[src/rtl/cpu_pkg.sv]
`default_nettype none
// ============================================================================
//  Module      : cpu_pkg
//  Description : Shared exception codes, exception FSM states and the
//                default exception vector used by the writeback exception
//                controller and its priority encoder.
//  Revision    : 1.0 - initial release
// ============================================================================
package cpu_pkg;

    // MIPS ExcCode values reported through CAUSE
    typedef enum logic [4:0] {
        INT  = 5'd0,
        ADEL = 5'd4,
        ADES = 5'd5,
        SYS  = 5'd8,
        BP   = 5'd9,
        RI   = 5'd10,
        OV   = 5'd12
    } exc_code_t;

    // Exception sequencer states
    typedef enum logic [1:0] {
        IDLE  = 2'd0,
        DRAIN = 2'd1,
        REDIR = 2'd2
    } exc_state_t;

    localparam logic [31:0] EXC_VECTOR_DEFAULT = 32'h0000_0180;

    // Width of the drain counter; holds FLUSH_CYCLES-1 for FLUSH_CYCLES up to 15
    localparam int CNT_W = 4;

endpackage : cpu_pkg
`default_nettype wire

[src/rtl/exc_prio.sv]
`default_nettype none
// ============================================================================
//  Module      : exc_prio
//  Description : Combinational exception priority encoder. Picks the single
//                highest-priority cause among the writeback fault flags, the
//                counter interrupt and an ERET issued outside kernel mode,
//                and selects the matching bad virtual address.
//  Revision    : 1.0 - initial release
// ============================================================================
module exc_prio
    import cpu_pkg::*;
(
    input  logic        int_i,
    input  logic        adel_if_i,
    input  logic        ri_i,
    input  logic        syscall_i,
    input  logic        break_i,
    input  logic        ovf_i,
    input  logic        adel_d_i,
    input  logic        ades_i,
    input  logic        eret_i,
    input  logic        kernel_mode_i,
    input  logic [31:0] pc_i,
    input  logic [31:0] bad_va_i,
    output logic        any_exc_o,
    output logic        is_return_o,
    output logic [4:0]  cause_o,
    output logic [31:0] bad_va_o
);

    // ERET from user mode is a privileged-instruction fault, reported as RI
    logic ri_eff;
    assign ri_eff = ri_i | (eret_i & ~kernel_mode_i);

    assign any_exc_o   = int_i | adel_if_i | ri_eff | syscall_i | break_i |
                         ovf_i | adel_d_i | ades_i;
    assign is_return_o = eret_i & kernel_mode_i & ~any_exc_o;

    // Fixed-priority selection of cause and bad address (interrupt first)
    always_comb begin
        cause_o  = INT;
        bad_va_o = 32'h0000_0000;
        if (int_i) begin
            cause_o = INT;
        end else if (adel_if_i) begin
            cause_o  = ADEL;
            bad_va_o = pc_i;
        end else if (ri_eff) begin
            cause_o = RI;
        end else if (syscall_i) begin
            cause_o = SYS;
        end else if (break_i) begin
            cause_o = BP;
        end else if (ovf_i) begin
            cause_o = OV;
        end else if (adel_d_i) begin
            cause_o  = ADEL;
            bad_va_o = bad_va_i;
        end else if (ades_i) begin
            cause_o  = ADES;
            bad_va_o = bad_va_i;
        end
    end

endmodule : exc_prio
`default_nettype wire

[src/rtl/exception_unit.sv]
`default_nettype none
// ============================================================================
//  Module      : exception_unit
//  Description : Writeback-stage exception controller. Converts fault flags,
//                ERET and the counter interrupt into one registered entry or
//                return event, squashes younger stages for FLUSH_CYCLES and
//                then redirects fetch to the vector or the saved EPC.
//  Revision    : 1.0 - initial release
// ============================================================================
module exception_unit
    import cpu_pkg::*;
#(
    parameter logic [31:0] EXC_VECTOR   = EXC_VECTOR_DEFAULT,
    parameter int          FLUSH_CYCLES = 2
) (
    input  logic        clk,
    input  logic        rst_n,
    input  logic        wb_valid_i,
    input  logic [31:0] wb_pc_i,
    input  logic        wb_is_branch_i,
    input  logic        wb_adel_i_i,
    input  logic        wb_ri_i,
    input  logic        wb_syscall_i,
    input  logic        wb_break_i,
    input  logic        wb_ovf_i,
    input  logic        wb_adel_d_i,
    input  logic        wb_ades_i,
    input  logic [31:0] wb_bad_va_i,
    input  logic        wb_eret_i,
    input  logic        kernel_mode_i,
    input  logic        int_counter_i,
    input  logic [31:0] epc_q_i,
    output logic        e_enter_o,
    output logic        eret_o,
    output logic [4:0]  cause_o,
    output logic [31:0] epc_o,
    output logic [31:0] bad_va_o,
    output logic        delay_slot_o,
    output logic        flush_o,
    output logic        redirect_o,
    output logic [31:0] redirect_pc_o
);

    localparam logic [CNT_W-1:0] CNT_LOAD = CNT_W'(FLUSH_CYCLES - 1);

    exc_state_t       state_q;
    logic [CNT_W-1:0] cnt_q;
    logic             bd_q;
    logic             e_enter_q, eret_q, redirect_q, delay_slot_q;
    logic [4:0]       cause_q;
    logic [31:0]      epc_q, bad_va_q, redirect_pc_q;

    logic             any_exc, is_return, event_d;
    logic [4:0]       cause_d;
    logic [31:0]      bad_va_d, epc_d;

    exc_prio u_prio (
        .int_i         (int_counter_i),
        .adel_if_i     (wb_adel_i_i),
        .ri_i          (wb_ri_i),
        .syscall_i     (wb_syscall_i),
        .break_i       (wb_break_i),
        .ovf_i         (wb_ovf_i),
        .adel_d_i      (wb_adel_d_i),
        .ades_i        (wb_ades_i),
        .eret_i        (wb_eret_i),
        .kernel_mode_i (kernel_mode_i),
        .pc_i          (wb_pc_i),
        .bad_va_i      (wb_bad_va_i),
        .any_exc_o     (any_exc),
        .is_return_o   (is_return),
        .cause_o       (cause_d),
        .bad_va_o      (bad_va_d)
    );

    // WB inputs only matter while idle; bubbles never raise an event
    assign event_d = (state_q == IDLE) & wb_valid_i & (any_exc | is_return);

    // A victim sitting in a delay slot restarts at its branch
    assign epc_d = bd_q ? (wb_pc_i - 32'd4) : wb_pc_i;

    // Mealy flush covers the victim in the detection cycle; forced low in reset
    assign flush_o = rst_n & (event_d | (state_q == DRAIN));

    // Exception sequencer, delay-slot tracking and registered event outputs
    always_ff @(posedge clk or negedge rst_n) begin
        if (!rst_n) begin
            state_q       <= IDLE;
            cnt_q         <= '0;
            bd_q          <= 1'b0;
            e_enter_q     <= 1'b0;
            eret_q        <= 1'b0;
            redirect_q    <= 1'b0;
            delay_slot_q  <= 1'b0;
            cause_q       <= 5'd0;
            epc_q         <= 32'h0;
            bad_va_q      <= 32'h0;
            redirect_pc_q <= 32'h0;
        end else begin
            e_enter_q  <= 1'b0;
            eret_q     <= 1'b0;
            redirect_q <= 1'b0;
            unique case (state_q)
                IDLE: begin
                    if (event_d) begin
                        state_q       <= DRAIN;
                        cnt_q         <= CNT_LOAD;
                        bd_q          <= 1'b0;
                        e_enter_q     <= any_exc;
                        eret_q        <= ~any_exc;
                        cause_q       <= cause_d;
                        epc_q         <= epc_d;
                        bad_va_q      <= bad_va_d;
                        delay_slot_q  <= bd_q;
                        redirect_pc_q <= any_exc ? EXC_VECTOR : epc_q_i;
                    end else if (wb_valid_i) begin
                        bd_q <= wb_is_branch_i;
                    end
                end
                DRAIN: begin
                    if (cnt_q == '0) begin
                        state_q    <= REDIR;
                        redirect_q <= 1'b1;
                    end else begin
                        cnt_q <= cnt_q - 1'b1;
                    end
                end
                REDIR: begin
                    state_q <= IDLE;
                end
                default: begin
                    state_q <= IDLE;
                end
            endcase
        end
    end

    assign e_enter_o     = e_enter_q;
    assign eret_o        = eret_q;
    assign cause_o       = cause_q;
    assign epc_o         = epc_q;
    assign bad_va_o      = bad_va_q;
    assign delay_slot_o  = delay_slot_q;
    assign redirect_o    = redirect_q;
    assign redirect_pc_o = redirect_pc_q;

endmodule : exception_unit
`default_nettype wire

[config.mk]
export PLATFORM = asap7
export DESIGN_NAME = exception_unit
export DESIGN_NICKNAME = d
export VERILOG_FILES = /design/src/rtl/cpu_pkg.sv /design/src/rtl/exc_prio.sv /design/src/rtl/exception_unit.sv
export SDC_FILE = /design/constraint.sdc
export NUM_CORES = 1
export LEC_CHECK = 0
export BUFFER_PORTS_ARGS = -buffer_cell BUFx2_ASAP7_75t_R
export CAP_MARGIN = 40
export CORE_UTILIZATION = 40
export CORNER = BC
export CTS_CLUSTER_SIZE = 25
export DETAILED_ROUTE_END_ITERATION = 7
export PLACE_DENSITY = 0.73
export SKIP_LAST_GASP = 1
export SYNTH_ARGS = -nofsm -noshare
export SYNTH_HDL_FRONTEND = slang
export SYNTH_HIERARCHICAL = 1
export SYNTH_MINIMUM_KEEP_SIZE = 0
export SYNTH_SLANG_ARGS = --single-unit
[constraint.sdc]
# times in ps, capacitances in fF
create_clock -name clk -period 370 [get_ports clk]
set_input_delay 37 -clock clk [delete_from_list [all_inputs] [get_ports clk]]
set_output_delay 37 -clock clk [all_outputs]
set_load 0.5 [all_outputs]
[asap7_excerpts/config.mk]
# Some lines of asap7/config.mk
# The design's config.mk overrides what is set with ?=.
export DONT_USE_CELLS          = *x1p*_ASAP7* *xp*_ASAP7*
export DONT_USE_CELLS          += SDF* ICG*
export PLACE_DENSITY ?= 0.60
export MIN_ROUTING_LAYER       ?= M2
export MIN_CLK_ROUTING_LAYER   ?= M4
export MAX_ROUTING_LAYER       ?= M7
[asap7_excerpts/tech.lef]
# Some lines of asap7/lef/asap7_tech_1x_201209.lef
LAYER M1
  TYPE ROUTING ;
  DIRECTION VERTICAL ;
  PITCH 0.036 ;
  WIDTH 0.018 ;
END M1
LAYER M2
  TYPE ROUTING ;
  DIRECTION HORIZONTAL ;
  WIDTH 0.018 ;
  PITCH 0.045 0.036 ;
END M2
LAYER M3
  TYPE ROUTING ;
  DIRECTION VERTICAL ;
  PITCH 0.036 ;
  WIDTH 0.018 ;
END M3
LAYER M4
  TYPE ROUTING ;
  DIRECTION HORIZONTAL ;
  PITCH 0.048 ;
  WIDTH 0.024 ;
END M4
LAYER M5
  TYPE ROUTING ;
  DIRECTION VERTICAL ;
  PITCH 0.048 ;
  WIDTH 0.024 ;
END M5
LAYER M6
  TYPE ROUTING ;
  DIRECTION HORIZONTAL ;
  PITCH 0.064 ;
  WIDTH 0.032 ;
END M6
LAYER M7
  TYPE ROUTING ;
  DIRECTION VERTICAL ;
  PITCH 0.064 ;
  WIDTH 0.032 ;
  TYPE ROUTING ;
  DIRECTION VERTICAL ;
END M7
# Some lines of asap7/lef/asap7sc7p5t_28_R_1x_220121a.lef
SITE asap7sc7p5t
  CLASS CORE ;
  SIZE 0.054 BY 0.270 ;
END asap7sc7p5t
[asap7_excerpts/setRC.tcl]
# Some lines of asap7/setRC.tcl
# Resistance in kohm and capacitance in fF, per um of wire. Final timing uses extracted values instead.
set_layer_rc -layer M2 -resistance 4.62311E-02 -capacitance 1.84542E-01
set_layer_rc -layer M3 -resistance 3.63251E-02 -capacitance 1.53955E-01
set_layer_rc -layer M4 -resistance 2.03083E-02 -capacitance 1.89434E-01
set_layer_rc -layer M5 -resistance 1.93005E-02 -capacitance 1.71593E-01
set_layer_rc -layer M6 -resistance 1.18619E-02 -capacitance 1.76146E-01
set_layer_rc -layer M7 -resistance 1.25311E-02 -capacitance 1.47030E-01
set_wire_rc -signal -resistance 3.23151E-02 -capacitance 1.73323E-01
set_wire_rc -clock -resistance 5.13971E-02 -capacitance 1.44549E-01
[asap7_excerpts/cells.lib]
/* An excerpt, not the whole library; the values are those that the flow read. Cells: for some kinds
   of gate, the type with the most instances after synthesis. It also covers part of the worst setup
   path after synthesis. Some of that path's arcs have their delay table, in full. Units and nominal
   conditions, the same in each file, are given once. Everything else is left out. */
/* asap7/lib/NLDM/asap7sc7p5t_AO_RVT_FF_nldm_211120.lib.gz */
library (asap7sc7p5t_AO_RVT_FF_nldm_211120) {
  delay_model : table_lookup;
  capacitive_load_unit (1,ff);
  leakage_power_unit : "1pW";
  time_unit : "1ps";
  voltage_unit : "1V";
  nom_temperature : 0;
  nom_voltage : 0.77;
  operating_conditions (PVT_0P77V_0C) {
    process : 1;
    temperature : 0;
    voltage : 0.77;
  }
  cell (AO21x1_ASAP7_75t_R) {
    area : 0.08748;
    leakage_power () {
      value : 82.0151;
    }
    pin (Y) {
      direction : output;
      function : "(A1 * A2) + (B)";
      max_capacitance : 46.08;
    }
    pin (A1) {
      direction : input;
      capacitance : 0.620008;
      rise_capacitance : 0.620008;
      fall_capacitance : 0.611597;
    }
    pin (A2) {
      direction : input;
      capacitance : 0.634173;
      rise_capacitance : 0.634173;
      fall_capacitance : 0.634001;
    }
    pin (B) {
      direction : input;
      capacitance : 0.634463;
      rise_capacitance : 0.626818;
      fall_capacitance : 0.634463;
    }
  }
}
/* asap7/lib/NLDM/asap7sc7p5t_INVBUF_RVT_FF_nldm_220122.lib.gz */
library (asap7sc7p5t_INVBUF_RVT_FF_nldm_211120) {
  cell (INVx1_ASAP7_75t_R) {
    area : 0.04374;
    leakage_power () {
      value : 32.6162;
    }
    pin (Y) {
      direction : output;
      function : "!A";
      max_capacitance : 46.08;
    }
    pin (A) {
      direction : input;
      capacitance : 0.683716;
      rise_capacitance : 0.683678;
      fall_capacitance : 0.683716;
    }
  }
}
/* asap7/lib/NLDM/asap7sc7p5t_SIMPLE_RVT_FF_nldm_211120.lib.gz */
library (asap7sc7p5t_SIMPLE_RVT_FF_nldm_250407) {
  lu_table_template (delay_template_7x7) {
    variable_1 : input_net_transition;
    variable_2 : total_output_net_capacitance;
  }
  cell (OR3x2_ASAP7_75t_R) {
    area : 0.10206;
    pin (Y) {
      direction : output;
      function : "(A) + (B) + (C)";
      max_capacitance : 92.16;
      timing () {
        related_pin : "C";
        timing_sense : positive_unate;
        timing_type : combinational;
        cell_fall (delay_template_7x7) {
          index_1 ("5, 10, 20, 40, 80, 160, 320");
          index_2 ("1.44, 2.88, 5.76, 11.52, 23.04, 46.08, 92.16");
          values ( \
            "24.4282, 27.352, 32.0677, 39.999, 54.1627, 81.231, 134.858", \
            "25.3237, 28.2422, 32.9567, 40.8896, 55.0685, 82.1443, 135.765", \
            "27.023, 29.9376, 34.6591, 42.5824, 56.7753, 83.8553, 137.487", \
            "29.9781, 32.9546, 37.7433, 45.7129, 59.8987, 86.976, 140.602", \
            "34.5943, 37.6557, 42.5685, 50.7063, 65.0995, 92.2696, 145.905", \
            "42.199, 45.4343, 50.6399, 58.895, 73.4605, 100.756, 154.493", \
            "55.0278, 58.5305, 64.044, 72.8799, 87.8003, 115.302, 169.005" \
          );
        }
      }
    }
    pin (A) {
      direction : input;
      capacitance : 0.654571;
      rise_capacitance : 0.654571;
      fall_capacitance : 0.653536;
    }
    pin (B) {
      direction : input;
      capacitance : 0.613134;
      rise_capacitance : 0.601292;
      fall_capacitance : 0.613134;
    }
    pin (C) {
      direction : input;
      capacitance : 0.643408;
      rise_capacitance : 0.630368;
      fall_capacitance : 0.643408;
    }
  }
}
/* asap7/lib/NLDM/asap7sc7p5t_SEQ_RVT_FF_nldm_220123.lib */
library (asap7sc7p5t_SEQ_RVT_FF_nldm_220123) {
  lu_table_template (delay_template_7x7) {
    variable_1 : input_net_transition;
    variable_2 : total_output_net_capacitance;
  }
  cell (DFFASRHQNx1_ASAP7_75t_R) {
    area : 0.37908;
    leakage_power () {
      value : 190.671;
    }
    pin (QN) {
      direction : output;
      function : "IQN";
      max_capacitance : 46.08;
      timing () {
        related_pin : "CLK";
        timing_sense : non_unate;
        timing_type : rising_edge;
        cell_fall (delay_template_7x7) {
          index_1 ("5, 10, 20, 40, 80, 160, 320");
          index_2 ("0.72, 1.44, 2.88, 5.76, 11.52, 23.04, 46.08");
          values ( \
            "36.5224, 40.4407, 46.7566, 56.3899, 71.9257, 99.6584, 153.253", \
            "38.0546, 41.9779, 48.2945, 57.9249, 73.4601, 101.169, 154.744", \
            "40.8568, 44.7739, 51.0991, 60.73, 76.2625, 103.966, 157.508", \
            "45.0069, 48.9207, 55.2367, 64.8754, 80.4174, 108.155, 161.747", \
            "50.5199, 54.4289, 60.7485, 70.3828, 85.9414, 113.695, 167.257", \
            "57.7569, 61.6462, 67.9493, 77.5765, 93.1119, 120.851, 174.49", \
            "66.8251, 70.6945, 76.9778, 86.5942, 102.135, 129.85, 183.41" \
          );
        }
      }
    }
    pin (CLK) {
      direction : input;
      capacitance : 0.503152;
      rise_capacitance : 0.503152;
      fall_capacitance : 0.502958;
    }
    pin (D) {
      direction : input;
      capacitance : 0.623429;
      rise_capacitance : 0.623429;
      fall_capacitance : 0.620511;
    }
    pin (RESETN) {
      direction : input;
      capacitance : 0.802909;
      rise_capacitance : 0.802909;
      fall_capacitance : 0.800303;
    }
    pin (SETN) {
      direction : input;
      capacitance : 1.16446;
      rise_capacitance : 1.16211;
      fall_capacitance : 1.16446;
    }
    ff (IQN,IQNN) {
      clear : "!SETN";
      clocked_on : "CLK";
      next_state : "!D";
      preset : "!RESETN";
    }
  }
}
Word-level counts from Yosys, hierarchy flattened
Index checks and enable logic that the tools add are counted.
W data, S select, Z words.
- register bits after elaboration: 112
- output and inout bits: 106
- logic and storage cells: 75
- memories: 0
- memory bits (writable): 0
- input bits: 110
- bits in latches: 0
- ROM bits: 0
- reductions and logical operators: 8
- magnitude comparators: 0
- bitwise operators: 18
- div/mod/pow operators: 0
- multiplexer cells: 32
- shifts and indexed selects: 0
- equality and inequality tests: 4
- multiply operators: 0
- add/subtract/negate cells: 2
- operators with widths (kind ; count):
    $mux W32 ; 10
    $mux W5 ; 7
    $sub A32 B3 Y32 const B ; 1
    $or A1 B1 Y1 ; 10
    $mux W1 ; 8
    $mux W4 ; 2
    $pmux W4 S2 ; 1
    $and A1 B1 Y1 ; 6
    $reduce_and A2 Y1 ; 3
    $logic_not A4 Y1 ; 1
    $mux W2 ; 2
    $ne A2 B2 Y1 const B ; 2
    $pmux W2 S2 ; 1
    $reduce_bool A2 Y1 ; 2
    $sub A4 B1 Y4 const B ; 1
    $mux W3 ; 1
    $reduce_and A3 Y1 ; 1
    $eq A2 B1 Y1 const B ; 1
    $logic_not A2 Y1 ; 1
    $ne A2 B1 Y1 const B ; 1
    $not A1 Y1 ; 2

Logic depth before layout (Yosys ltp)
- depth after elaboration: 15
- mapped depth: 9
- mapped depth without buffers: 7

Hierarchy
The synthesis kept the hierarchy.
- by module, submodules not included (module ; sequential area each (sq um) ; times used ; area an instance (sq um) ; cells an instance):
    exception_unit ; 42.457 ; 1 ; 76.458 ; 511
    exc_prio ; 0.000 ; 1 ; 6.955 ; 68

Least setup slack after synthesis
Ideal clock, no wire load.
- kind: register to register
- start: register bd_q
- end: register epc_q[31] (netlist: epc_o[31])
- required time: 355.3 ps
- setup time: 14.7 ps
- clock period less this slack: 228.4 ps
- setup slack: 141.6 ps
- cell stages (with the launch flop): 9
- arrival time: 213.7 ps
- buffers on the path: 3
- cell sequence: DFFASRHQNx1 > BUFx6f > OR5x1 > BUFx3 > OR4x1 > OR3x2 > BUFx6f > NOR3x1 > OA31x2
- word-level cells in the longest chain between the ends: 1
- RTL lines (element ; line ; RTL):
    start: declaration ; exception_unit.sv:48 ; logic bd_q;
    start signal: assignment ; exception_unit.sv:117 ; bd_q <= wb_is_branch_i;
    $mux W32 ; exception_unit.sv:80 ; assign epc_d = bd_q ? (wb_pc_i - 32'd4) : wb_pc_i;
    end signal: assignment ; exception_unit.sv:112 ; epc_q <= epc_d;
    end: declaration ; exception_unit.sv:51 ; logic [31:0] epc_q, bad_va_q, redirect_pc_q;
Every way passes these cells.
A chain may end at the register's enable or synchronous reset.

Worst setup path in the final report
- start: register state_q[0]
- end: output port flush_o
- word-level cells in the longest chain between the ends: 5
- elaborated cells on any way between the ends: 6
- RTL lines (element ; line ; RTL):
    start: declaration ; exception_unit.sv:46 ; exc_state_t state_q;
    start signal: assignment ; exception_unit.sv:88 ; state_q <= IDLE;
    start signal: assignment ; exception_unit.sv:106 ; state_q <= DRAIN;
    start signal: assignment ; exception_unit.sv:122 ; state_q <= REDIR;
    $logic_not A2 Y1 ; exception_unit.sv:77 ; assign event_d = (state_q == IDLE) & wb_valid_i & (any_exc | is_return);
    $and A1 B1 Y1 (2 in series) ; exception_unit.sv:77 ;
    $or A1 B1 Y1 (*) ; exception_unit.sv:83 ; assign flush_o = rst_n & (event_d | (state_q == DRAIN));
    $and A1 B1 Y1 (*) ; exception_unit.sv:83 ;
    end: declaration ; exception_unit.sv:39 ; output logic flush_o,
Every way passes the cells marked *; elsewhere a longest branch is shown, timed or not.

Cells and area after synthesis, for the excerpt's cell types
- instances and area (cell ; count ; area (sq um)):
    INVx1 ; 117 ; 5.118
    DFFASRHQNx1 ; 112 ; 42.457
    AO21x1 ; 45 ; 3.937
    OR3x2 ; 1 ; 0.102
    types not in the excerpt (29) ; 304 ; 31.799
    all cells ; 579 ; 83.412

Worst setup path after synthesis, arc by arc
Ideal clock, no wire load.
- kind: register to register
- clock arrival at the launching flip-flop: 0.0 ps
- arcs (cell ; pins ; edges ; slew at the input (ps) ; fanout ; load capacitance (fF) ; cell delay (ps)):
    DFFASRHQNx1 ; CLK to QN ; rise to fall ; 0.0 ; 1 ; 1.33 ; 38.3
    BUFx6f ; A to Y ; fall to fall ; 18.3 ; 6 ; 5.77 ; 17.6
    OR5x1 ; A to Y ; fall to fall ; 8.6 ; 1 ; 0.69 ; 25.4
    BUFx3 ; A to Y ; fall to fall ; 11.2 ; 8 ; 5.37 ; 18.1
    OR4x1 ; D to Y ; fall to fall ; 12.2 ; 4 ; 3.02 ; 34.6
    OR3x2 ; C to Y ; fall to fall ; 21.4 ; 4 ; 3.24 ; 30.7
    BUFx6f ; A to Y ; fall to fall ; 15.0 ; 10 ; 9.83 ; 18.5
    NOR3x1 ; B to Y ; fall to rise ; 11.9 ; 1 ; 0.97 ; 10.4
    OA31x2 ; A2 to Y ; rise to rise ; 12.9 ; 1 ; 0.62 ; 20.1
- arrival time: 213.7 ps
- required time: 355.3 ps
- setup slack: 141.6 ps

==> impl_metrics.toml <==
[timing]
period_minus_slack_ps = 279
hold_viol_final = 0
finalSetupTns_ps = 0
fmax_mhz = 3580
maxSlewViolCount = 0
fin_skew_ps = 4.26
tightest_slew_ps = 160
setup_viol_count_final = 0
rsz0062_at_grt = "no"
max_slew_margin_pct = 50.1
period_share_pct = 75.5
hold_slack_ps = 6.49

[finish]
diodes = 0
nFillCells = 1120
layout.nets = 1037
drive_above_1_share_pct = 39.4
final-instance-count-excl-fill = 1038
synthToLayoutAreaGrowth_pct = 31.1

[clocking]
cts_sinks = 112
clock_latency_ps = 51
cts_resized = 0
cts_made_buffers = 9
h-tree-depth = 3
cts_tree = "done"
cts_setup_buffers = 0
clkTransAtPathRegs_ps = 24
clockBufferDepth = 2
cts_root_buffer = "BUFx4"

[grt]
grt_util_all_layers_pct = 9.21
grt_max_degree = 49
grt_overflow = 0
grt_pass1_vias = 6310
use_m3_pct = 17.1
busiest_layer = "M2"
use_m2_pct = 21.8
grt.m4_usage_pct = 2.96
grt_pass1_wl_mm = 3.15

[floorplan]
start_util_pct = 40.6
die_width_um = 16.4
row_count = 53
dieArea_um2 = 270
die_h_um = 16.4
core_area_um2 = 206
io_pins = 216

[logic_synthesis]
synth_xor_area_share_pct = 1.36
synthSimpleGateAreaFrac_pct = 13.6
synth_seq_cells = 112
async_reset_ff_share_pct = 100
syn_area_um2 = 83.4
syn_avg_cell_area_um2 = 0.144
synth_compound_area_share_pct = 24.2
syn_inst = 579
synth_fa_ha_area_share_pct = 0
synth_ff_type = "DFFASRHQNx1"
synth_area_leaders = "DFFASRHQNx1 (51%), INVx1 (6.1%), AO21x1 (4.7%), AO22x1 (4.7%), AO32x1 (4.6%)"
synth_cell_type_count = 33
synth_comb_area_leader = "compound AO/OA/AOI/OAI gates"
synth_most_common_cell = "INVx1"
synth-seq-area-share_pct = 50.9
synth_top_area_share_pct = 50.9
yosys_warnings = 33
synth_commonest_cells = "INVx1 (117), DFFASRHQNx1 (112), AO21x1 (45), AND2x2 (43), AO32x1 (33)"
synth_area_leader_cell = "DFFASRHQNx1"

[power]
power_leakage_nw = 51.5
p_total_mw = 1.56
peakVddDrop_v = 0.00344
power_density_mw_per_mm2 = 14200

[drt]
routed-wl-m3_um = 924
m4WireLength_um = 280
antenna_left = 0
wl_m2_um = 726
drc = 0
vias_per_cell = 6.53
vias = 6778
drt_first_pass_iters = 4
drt_iter0_drc = 120
totalWireLength_mm = 2.07
routedWlPerCell_um = 1.99

[critical_path]
path_max_fanout = 39
start_kind = "flip-flop"
crit_chain = "AND3x1 > OA21x2 > OA21x2 > BUFx2"
cp_common_cell = "OA21x2"
r2r_cells = 5
crit_arrival_ps = 242
crit_cells = 4
crit_required_ps = 333
criticalPathCategory = "reg2out"
worst_path_dominant_cell_family = "compound AO/OA/AOI/OAI gates"
startpoint = "state_q[0]$_DFFE_PN0P_"
path_buf_inv = 1
crit_path_end = "flush_o"
max_stage_delay_ps = 62
cp-end-kind = "output pin"
rrSetupSlack_ps = 108
cp_slowest_cell = "OA21x2"
r2r-start = "bd_q$_DFFE_PN0P_"
r2r-end = "epc_o[27]$_DFFE_PN0P_"

[placed_design]
place_hpwl_mm = 1.55
portBuffers = 215
dpl.cell_count = 982
gp_congestion = 0.573

[hold_path]
min_path_type = "in2reg"

[job]
drv_cap = 0

[status]
status = "complete, no violations"
==> how the worst min path moves through the flow <==
| stage | cells after the start | end | slack, ps | startpoint |
|---|---|---|---|---|
| 2_1_floorplan | 0 | bad_va_o[0]$_DFFE_PN0P_ | 20 | rst_n |
| 5_1_grt | 3 | redirect_pc_o[23]$_DFFE_PN0P_ | 3 | epc_q_i[23] |
| 3_5_place_dp | 1 | redirect_pc_o[8]$_DFFE_PN0P_ | 39 | redirect_pc_o[8]$_DFFE_PN0P_ |
| 6_report | 3 | epc_o[16]$_DFFE_PN0P_ | 6 | wb_pc_i[15] |
| 4_1_cts | 3 | epc_o[16]$_DFFE_PN0P_ | 4 | wb_pc_i[15] |
| 3_3_place_gp | 1 | epc_o[29]$_DFFE_PN0P_ | 39 | epc_o[29]$_DFFE_PN0P_ |
==> state kept, by name, indices dropped and copies added, names as in the netlist <==
name	cells
e_enter_o	1
eret_o	1
bad_va_o	32
state_q	2
bd_q	1
epc_o	32
delay_slot_o	1
cnt_q	4
redirect_o	1
cause_o	5
redirect_pc_o	32
==> per-stage QoR <==
stage	setup WS, ps	util [%]	area, um2
2_1_floorplan	142	-	88.3
3_3_place_gp	101	51.0	105
3_5_place_dp	99.1	51.0	105
4_1_cts	89.9	53.2	109
5_1_grt	80.4	53.2	109
6_report	90.5	53.2	109
==> where the power goes <==
part           switching [mW]  internal (mW)  leakage, nW
Combinational           0.336          0.332         37.9
Clock                   0.151         0.0991         1.34
Sequential             0.0755          0.562         12.2
Total                   0.562          0.993         51.5
==> worst register-to-register path, delay by kind of cell, from the launching register on <==
| kind | cells | stage delay [ps] |
|---|---|---|
| and+or+nand+nor | 3 | 142 |
| DFF | 1 | 64 |
| AOI/OAI and AO/OA | 2 | 41 |
==> layout make-up <==
type                            instances  area, um2  share of cell area [%]
Tie cell                              113       4.94                    4.52
Clock buffer                           12       1.40                    1.28
Tap cell                              106       3.09                    2.83
Inverter                              117       5.12                    4.68
Clock inverter                          4      0.321                   0.293
Sequential cell                       112       42.5                    38.8
Multi-Input combinational cell        311       32.7                    29.9
Timing Repair Buffer                  263       19.4                    17.7
==> repair_timing <==
item / CTS / global route
endpoints found under the hold margin: 55 / 0
hold buffers: 40 / 0
setup endpoints to repair: 0 / 0
==> cell families (layout without fill, tap and decap cells) <==
group	Yosys count	in the layout
xor+xnor	7	7
simple gates	127	127
buf+inv	154	396
flops	112	112
other cells	2	113
compound gates	177	177
==> per-layer routing <==
metal | up-vias | part of all wire [%]
M7 | - | 0
M6 | 0 | 0
M5 | 0 | 6.5
M4 | 123 | 14
M3 | 510 | 45
M2 | 3631 | 35
M1 | 2514 | -
==> placed cells by master (no fill, tap or decap), types with 2 or more instances in the layout <==
master       synthesis  routed
OAI22x1              2       2
AND3x1              18      18
DFFASRHQNx1        112     112
INVx1              117     117
AOI22x1              9       9
OAI21x1             14      14
NAND2x1             21      21
NOR2x1               8       8
OR2x2                9       9
AO21x1              45      45
XNOR2x2              6       6
BUFx2               30     256
OR3x1               16      16
TIEHIx1              1     112
AND2x2              43      43
INVx3                0       3
OA31x2               2       2
OA21x2              24      24
AO32x1              33      33
AOI21x1             14      14
BUFx4                0       9
BUFx3                2       6
OR4x1                8       8
AO22x1              30      30
BUFx6f               5       2
Power figures use the tool's default switching activity.
